### src/rtl/csa_pkg.sv
// Shared types and elaboration helpers for the carry-save resolve slice.
package csa_pkg;

  typedef enum logic [1:0] {IDLE, ADD, DONE} csa_res_state_t;

  // Number of CHUNK-wide slices that make up a WIDTH-bit word.
  function automatic int unsigned nchunk(input int unsigned width, input int unsigned chunk);
    return width / chunk;
  endfunction

  // A word must split into whole chunks with no remainder.
  function automatic bit chunk_ok(input int unsigned width, input int unsigned chunk);
    return (chunk != 0) && (chunk <= width) && ((width % chunk) == 0);
  endfunction

  // Chunk index width; a single-chunk build still keeps a 1-bit index.
  function automatic int unsigned idx_width(input int unsigned n);
    return (n > 1) ? $clog2(n) : 1;
  endfunction

endpackage

### src/rtl/csa_resolve_serial_if.sv
// Operand/result handshake bundle for csa_resolve_serial.
interface csa_resolve_serial_if #(
  parameter int unsigned WIDTH = 256
);
  logic             in_valid;
  logic             in_ready;
  logic [WIDTH-1:0] in_a;
  logic [WIDTH-1:0] in_b;
  logic             out_valid;
  logic             out_ready;
  logic [WIDTH-1:0] out_sum;
  logic             out_cout;

  // Source of operands and sink of results (the surrounding datapath).
  modport master (
    output in_valid, in_a, in_b, out_ready,
    input  in_ready, out_valid, out_sum, out_cout
  );

  // The resolver itself.
  modport slave (
    input  in_valid, in_a, in_b, out_ready,
    output in_ready, out_valid, out_sum, out_cout
  );
endinterface

### src/rtl/csa_chunk_add.sv
// One CHUNK-bit slice of the serial carry-propagate add: a + b + cin.
module csa_chunk_add #(
  parameter int unsigned CHUNK = 64
) (
  input  logic [CHUNK-1:0] a,
  input  logic [CHUNK-1:0] b,
  input  logic             cin,
  output logic [CHUNK-1:0] sum,
  output logic             cout
);

  logic [CHUNK:0] total;

  // Plain ripple add; kept in its own module so a carry-select slice can drop in.
  always_comb begin
    total = {1'b0, a} + {1'b0, b} + {{CHUNK{1'b0}}, cin};
  end

  assign sum  = total[CHUNK-1:0];
  assign cout = total[CHUNK];

endmodule

### src/rtl/csa_resolve_serial.sv
// Resolves a two-row carry-save result into one binary word, CHUNK bits per cycle.
module csa_resolve_serial
  import csa_pkg::*;
#(
  parameter int unsigned WIDTH = 256,
  parameter int unsigned CHUNK = 64
) (
  input logic                 clk,
  input logic                 rst,
  csa_resolve_serial_if.slave bus
);

  localparam int unsigned NCHUNK = nchunk(WIDTH, CHUNK);
  localparam int unsigned IDXW   = idx_width(NCHUNK);
  localparam logic [IDXW-1:0] LAST = IDXW'(NCHUNK - 1);

  if (!chunk_ok(WIDTH, CHUNK)) begin : g_bad_chunk
    $error("csa_resolve_serial: WIDTH must be a non-zero multiple of CHUNK");
  end

  csa_res_state_t state;

  // Operands and result are viewed as arrays of chunks so the running index
  // selects a whole slice without a wide variable part-select.
  logic [NCHUNK-1:0][CHUNK-1:0] a_q;
  logic [NCHUNK-1:0][CHUNK-1:0] b_q;
  logic [NCHUNK-1:0][CHUNK-1:0] res_q;
  logic [IDXW-1:0]              idx;
  logic                         cy;
  logic                         cout_q;
  logic                         valid_q;

  logic [CHUNK-1:0] s_chunk;
  logic             c_next;

  csa_chunk_add #(.CHUNK(CHUNK)) u_chunk_add (
    .a    (a_q[idx]),
    .b    (b_q[idx]),
    .cin  (cy),
    .sum  (s_chunk),
    .cout (c_next)
  );

  assign bus.in_ready  = (state == IDLE) && !rst;
  assign bus.out_valid = valid_q;
  assign bus.out_sum   = res_q;
  assign bus.out_cout  = cout_q;

  // Control FSM: accept operands, ripple one chunk per edge, hold result until taken.
  always_ff @(posedge clk) begin
    if (rst) begin
      state   <= IDLE;
      idx     <= '0;
      cy      <= 1'b0;
      res_q   <= '0;
      cout_q  <= 1'b0;
      valid_q <= 1'b0;
    end else begin
      unique case (state)
        IDLE: begin
          if (bus.in_valid) begin
            a_q   <= bus.in_a;
            b_q   <= bus.in_b;
            idx   <= '0;
            cy    <= 1'b0;
            state <= ADD;
          end
        end
        ADD: begin
          res_q[idx] <= s_chunk;
          cy         <= c_next;
          if (idx == LAST) begin
            cout_q  <= c_next;
            valid_q <= 1'b1;
            state   <= DONE;
          end else begin
            idx <= idx + IDXW'(1);
          end
        end
        DONE: begin
          if (bus.out_ready) begin
            valid_q <= 1'b0;
            state   <= IDLE;
          end
        end
        default: begin
          state   <= IDLE;
          valid_q <= 1'b0;
        end
      endcase
    end
  end

endmodule

### src/flat_wrapper.sv
// flat-port wrapper written by rule: the top's interface ports become plain ports
module csa_resolve_serial_flat import csa_pkg::*;
#(
  parameter int unsigned WIDTH = 256,
  parameter int unsigned CHUNK = 64
)
  (clk, rst, bus_in_valid, bus_in_a, bus_in_b, bus_out_ready, bus_in_ready, bus_out_valid, bus_out_sum, bus_out_cout);
  csa_resolve_serial_if #(.WIDTH(WIDTH)) bus_i ();
  input logic clk;
  input logic rst;
  input wire logic [$bits(bus_i.in_valid)-1:0] bus_in_valid;
  input wire logic [$bits(bus_i.in_a)-1:0] bus_in_a;
  input wire logic [$bits(bus_i.in_b)-1:0] bus_in_b;
  input wire logic [$bits(bus_i.out_ready)-1:0] bus_out_ready;
  output wire logic [$bits(bus_i.in_ready)-1:0] bus_in_ready;
  output wire logic [$bits(bus_i.out_valid)-1:0] bus_out_valid;
  output wire logic [$bits(bus_i.out_sum)-1:0] bus_out_sum;
  output wire logic [$bits(bus_i.out_cout)-1:0] bus_out_cout;
  assign bus_i.in_valid = bus_in_valid;
  assign bus_i.in_a = bus_in_a;
  assign bus_i.in_b = bus_in_b;
  assign bus_i.out_ready = bus_out_ready;
  assign bus_in_ready = bus_i.in_ready;
  assign bus_out_valid = bus_i.out_valid;
  assign bus_out_sum = bus_i.out_sum;
  assign bus_out_cout = bus_i.out_cout;
  csa_resolve_serial #(.WIDTH(WIDTH), .CHUNK(CHUNK)) u_core (.clk(clk), .rst(rst), .bus(bus_i));
endmodule
### config.mk
export PLATFORM = asap7
export DESIGN_NAME = csa_resolve_serial_flat
export DESIGN_NICKNAME = d
export VERILOG_FILES = /design/src/rtl/csa_pkg.sv /design/src/rtl/csa_resolve_serial_if.sv /design/src/rtl/csa_chunk_add.sv /design/src/rtl/csa_resolve_serial.sv /design/src/flat_wrapper.sv
export SDC_FILE = /design/constraint.sdc
export NUM_CORES = 1
export LEC_CHECK = 0
export BUFFER_PORTS_ARGS = -buffer_cell BUFx2_ASAP7_75t_R
export CAP_MARGIN = 20
export CORE_ASPECT_RATIO = 1.5
export CORE_MARGIN = 2
export CORE_UTILIZATION = 58
export CORNER = BC
export CTS_CLUSTER_DIAMETER = 30
export CTS_CLUSTER_SIZE = 8
export DETAILED_ROUTE_END_ITERATION = 10
export HOLD_SLACK_MARGIN = 10.0
export PLACE_DENSITY_LB_ADDON = 0.05
export SYNTH_ARGS = -nofsm -noshare
export SYNTH_HDL_FRONTEND = slang
export SYNTH_HIERARCHICAL = 1
export SYNTH_MINIMUM_KEEP_SIZE = 0
export SYNTH_SLANG_ARGS = --single-unit
### constraint.sdc
# times in ps, capacitances in fF
create_clock -name clk -period 580 [get_ports clk]
set_clock_uncertainty 5 [all_clocks]
set_input_delay 116 -clock clk [delete_from_list [all_inputs] [get_ports clk]]
set_output_delay 116 -clock clk [all_outputs]
set_load 2 [all_outputs]
Yosys cells after proc, flatten, opt, wreduce, memory -nomap -nowiden
Cells that the tools add are included.
- bits of input ports: 516
- output and inout bits: 259
- register bits: 775
- equal/unequal tests: 7
- bitwise operators: 2
- mux-type cells: 19
- add/sub/neg operators: 3
- reductions and logical operators: 11
- $lt $le $gt $ge: 2
- operators by type and width (operator ; count):
    $bmux W64 S2 ; 2
    $bwmux W256 ; 1
    $mux W64 ; 3
    $demux W64 S2 ; 1
    $add A64 B64 Y65 ; 1
    $add A65 B1 Y65 ; 1
    $reduce_and A3 Y1 ; 4
    $mux W2 ; 5
    $ne A2 B2 Y1 const B ; 3
    $pmux W2 S3 ; 1
    $eq A2 B2 Y1 const B ; 2
    $pmux W2 S2 ; 1
    $reduce_and A2 Y1 ; 2
    $lt A2 B3 Y1 const B ; 1
    $mux W1 ; 3
    $pmux W1 S3 ; 1
    $add A2 B1 Y2 const B ; 1
    $eq A2 B1 Y1 const B ; 1
    $ge A2 B1 Y1 const B ; 1
    $logic_and A1 B1 Y1 ; 2
    $logic_not A2 Y1 ; 1
    $ne A2 B1 Y1 const B ; 1
    $not A1 Y1 ; 2
    $pmux W1 S2 ; 1
    other kinds (2) ; 2

Depth between registers and ports, before layout
- word-level depth: 5
- depth in mapped cells: 22
- depth with buffers taken out: 18

Cells and area by module
Netlist, hierarchy kept.
- modules (own cells, without submodules) (module ; area an instance (um2) ; times used ; cells an instance ; seq. area each (um2)):
    csa_resolve_serial ; 546.896 ; 1 ; 4356 ; 225.990
    csa_chunk_add ; 75.204 ; 1 ; 669 ; 0.000

Least setup slack after synthesis
OpenSTA, ideal clock, no wires.
- path kind: register to register
- start: reg u_core.idx[0]
- end: reg u_core.res_q (netlist bit u_core/bus.out_sum[116])
- path slack: 107.5 ps
- library setup time: 10.1 ps
- arrival time: 457.4 ps
- cell stages (with the launch flop): 22
- period minus slack after synthesis: 472.5 ps
- cell sequence: DFFHQNx1 > BUFx3 > BUFx3 > BUFx3 > BUFx3 > NOR2x1 > AO21x1 > AO21x1 > FAx1 > INVx1 > FAx1 > INVx1 > MAJx2 > OA211x2 > OR2x2 > AO221x1 > AO211x2 > AO221x1 > AO21x1 > XOR2x2 > OR5x1 > OA211x2
- cells in the longest elaborated chain, start to end: 5
- elaborated cells on any way between the ends: 12
- those cells by class: 2 x add/sub; 2 x order compare; 7 x mux; 1 x reduce/logical
- RTL lines (element ; RTL line ; source):
    start, declared ; csa_resolve_serial.sv:28 ; logic [IDXW-1:0] idx;
    start signal, assigned ; csa_resolve_serial.sv:77 ; idx <= idx + IDXW'(1);
    $bmux W64 S2 (on tied branches) ; csa_resolve_serial.sv:37, csa_resolve_serial.sv:38 ;
    $mux W64 (on tied branches) ; csa_resolve_serial.sv:37, csa_resolve_serial.sv:38 ;
    $add A64 B64 Y65 (*) ; csa_chunk_add.sv:16 ; total = {1'b0, a} + {1'b0, b} + {{CHUNK{1'b0}}, cin};
    $add A65 B1 Y65 (*) ; csa_chunk_add.sv:16 ;
    via u_core.s_chunk[52] ; csa_resolve_serial.sv:33 ; logic [CHUNK-1:0] s_chunk;
    $bwmux W256 (*) ; csa_resolve_serial.sv:70 ; res_q[idx] <= s_chunk;
    end signal, assigned by index ; csa_resolve_serial.sv:70 ;
    end, declared ; csa_resolve_serial.sv:27 ; logic [NCHUNK-1:0][CHUNK-1:0] res_q;
The timed path passes the listed nets; every way through them passes the cells marked *. The select of a mux whose other input is x is not followed.
A chain may end at the register's enable or synchronous reset.

Final worst setup path
- start: reg u_core.idx[0]
- end: reg u_core.res_q (netlist bit u_core/bus.out_sum[127])
The elaborated chain is that of the path after synthesis.

==> results.cfg <==
[global_route]
grt_max_degree = 183
grtUsageTotal = 0.152
first_global_vias = 43000
grt_remaining_overflow = 0
grt_pass1_wl_um = 26100

[floorplanning]
die_area_sq_mm = 0.00136
io_pins = 775
die_x_um = 30.7
die_y_um = 44.1
initial_core_util = 0.588
core_area_sq_mm = 0.00106
num_rows = 147

[setup_path]
cp_num_buf_inv = 1
critPathLaunchType = register
crit_arrival_ps = 625
max_stage_delay_ps = 77
cpLargestDelayFamily = simple AND/OR/NAND/NOR gates
crit_slowest_cell = DFFHQNx3
worstSetupPathType = reg2reg
r2r_slack_ps = 23
cp_cell_sequence = BUFx6f > NAND2x1 > OA211x2 > AO21x1 > XOR2x2 > AND2x2 > AND3x1 > AND2x2 > AND4x1 > AO221x1 > AO221x1 > XOR2x2 > OR5x1 > OA211x2
crit_fanout = 114
crit_path_end_kind = register
r2r_cells = 14
cp_data_required_time_ps = 647
cp.depth = 14

[cells_and_area]
drive_gt1_frac = 0.393
final_area_sq_um = 687
nNetsFinal = 5955
final_cells = 5839
antenna_cells = 0
final_util = 0.648
area_growth_pct = 10.4
regArea_sq_um = 226
fillerInstances = 6015
multi_input_area_sq_um = 310

[drt]
wire_per_inst_um = 3.14
ant_nets = 0
drt-initial-drc-count = 1641
first_pass_iters = 5
route.m3.wl_um = 7740
routed-via-count = 50000
drc = 0
wl_um = 18300
maxUsedRoutingLayer = M7
m4_length_um = 3140
wirelength_m2_um = 6620
via_per_inst = 8.57

[synth]
ys_types = 43
yosysWarnings = 34
yosysSeqAreaShare = 0.363
synth_cells = 5025
syn_avg_cell_area_sq_um = 0.124
ys_seq_elements = 775
syn-cell-area_sq_um = 622
syn-num-nets = 5543

[pwr]
max-vdd-ir-drop_uv = 5100
switching_share = 0.294
power_switching_mw = 2.16
total_power_mw = 7.37
p_comb_frac = 0.292
pwr-share-clk = 0.358
pwr-share-seq = 0.350
p_leak_nw = 435
p_int_mw = 5.21
powerDensity_mw_per_mm2 = 10700

[clock_tree]
cts_max_path_buffers = 3
cts_resized = 0
cts_hold_buffers = 0
clkTransAtPathRegs_ps = 8
cts_tree = built
numCtsBuffers = 106
clock_latency_ps = 87
root_buffer = BUFx8
cts_max_level = 3
postCtsSetupBuffers = 0
clock-sinks = 775

[status]
violations = max-slew violations
outcome = finished with violations

[placement]
hpwl_um = 13100
place_ws_ps = 75.0
io_buffers = 774
placed_cell_area_sq_um = 648
place_congestion = 0.667
dp_cells = 5693

[sta]
worst_slew_pin_slew_ps = 456
relSlewSlack = -0.423
finalMaxSlewViolations = 298
fmax_mhz = 1790
whs_ps = 35.6
hold_viol = 0
tns_ps = 0
worst_slack_ps = 22.7
rsz0062_at_grt = false
min_period_over_period = 0.961
fin_crit_ps = 557
final-setup-viol-count = 0

[hold_path]
min_path_cells = 1
hold_path_class = reg2reg

[job]
maxCapViolCount = 0
per-layer routing:
layer  up-vias  track usage
M1       18800            -
M2       26300        0.359
M3        4440        0.266
M4         506       0.0835
M5           8       0.0450
M6           2            0
M7           -     0.000690
worst register-to-register path, stage by stage (launching register included):
cell      delay [ps]
DFFHQNx3          77
BUFx6f            37
NAND2x1          140
OA211x2           25
AO21x1            22
XOR2x2            34
AND2x2            20
AND3x1            24
AND2x2            20
AND4x1            22
AO221x1           17
AO221x1           23
XOR2x2            24
OR5x1             29
OA211x2           27
area by class of cell:
type                    instances  area share
clock buffers                 138      0.0517
clock inverters                 4     0.00204
inverters                     846      0.0542
multi-input cells            2859       0.451
flip-flops and latches        775       0.329
well taps                     368      0.0156
repair buffers                849      0.0959
sequential cells by signal, indices dropped and copies added, names as in the netlist:
name and count:
u_core/bus.out_cout 1, u_core/bus.out_valid 1, u_core/b_q 256, u_core/state 2, u_core/a_q 256, u_core/bus.out_sum 256, u_core/cy 1, u_core/idx 2
cells by family (layout without fill, tap and decap cells):
family	after synthesis	after routing	share of synthesized area
XOR/XNOR	124	124	0.0320
adder cells (fa/ha/maj)	78	78	0.0167
AND/OR/NAND/NOR	1300	1300	0.218
AO/OA/AOI/OAI	1357	1357	0.231
flip-flops	775	775	0.363
buffers and inverters	1391	1837	0.139
cell usage in the layout, fill, tap and decap left out, drive strengths merged, types with 3 or more instances in the layout:
cell type and count:
AND2 166, AND3 48, AND4 7, AND5 576
AO21 888, AO221 29, AO31 6, AO32 4
AOI21 10, AOI211 64, BUF 987, CKINVDC 3
DFFHQN 775, INV 847, MAJ 76, NAND2 138
NOR2 134, OA21 13, OA211 335, OAI21 3
OR2 22, OR3 10, OR4 67, OR5 129
XNOR2 18, XOR2 106
cell usage after synthesis:
cell type  count  share of area
OA21x2        13         0.0021
NOR3x1         2        0.00052
OA31x2         1        0.00035
FAx1           2        0.00066
INVx4          2        0.00028
AO21x1       487          0.068
AND5x1       576           0.11
INVx1        840          0.059
AND2x2       166          0.023
NAND3x1        1        0.00026
OR2x2         21         0.0030
AND3x1        47         0.0066
BUFx4f         4        0.00075
AO32x1         4        0.00075
OR4x1         67          0.011
BUFx6f         7         0.0016
OR3x1          9         0.0013
OAI21x1        3        0.00056
AO31x2         6         0.0022
DFFHQNx1     775           0.36
XNOR2x2       18         0.0046
XOR2x1         3        0.00084
BUFx2        469          0.055
INVx2          4        0.00037
OAI22x1        1        0.00023
AND3x2         1        0.00016
OR5x1        129          0.024
BUFx12f       45          0.019
AOI21x1       10         0.0019
NOR2x1       134          0.019
OR2x4          1        0.00019
OR3x2          1        0.00016
AO221x1       29         0.0068
AO21x2       401          0.066
OA211x2      335          0.063
AOI221x1       1        0.00033
BUFx3         20         0.0028
AND4x1         7         0.0011
XOR2x2       103          0.027
AO211x2        2        0.00075
NAND2x1      138          0.019
MAJx2         76          0.016
AOI211x1      64          0.018
power groups by stage:
stage / Clock, mW / Sequential [mW] / Combinational (mW)
after detailed placement: 0 / 2.63 / 2.12
final: 2.64 / 2.58 / 2.15
after floorplan: 0 / 2.60 / 1.81
after global routing: 2.72 / 2.59 / 2.23
after CTS: 2.64 / 2.58 / 2.12
after global placement: 0 / 2.62 / 2.10
final timing paths:
check	from	to
setup reg to reg	u_core/idx[0]	u_core/bus.out_sum[127]
hold / removal	u_core/bus.out_sum[63]	u_core/bus.out_sum[63]
hold reg to reg	u_core/bus.out_sum[63]	u_core/bus.out_sum[63]
setup / recovery	u_core/idx[0]	u_core/bus.out_sum[127]
(Power assumes the default switching activity.)
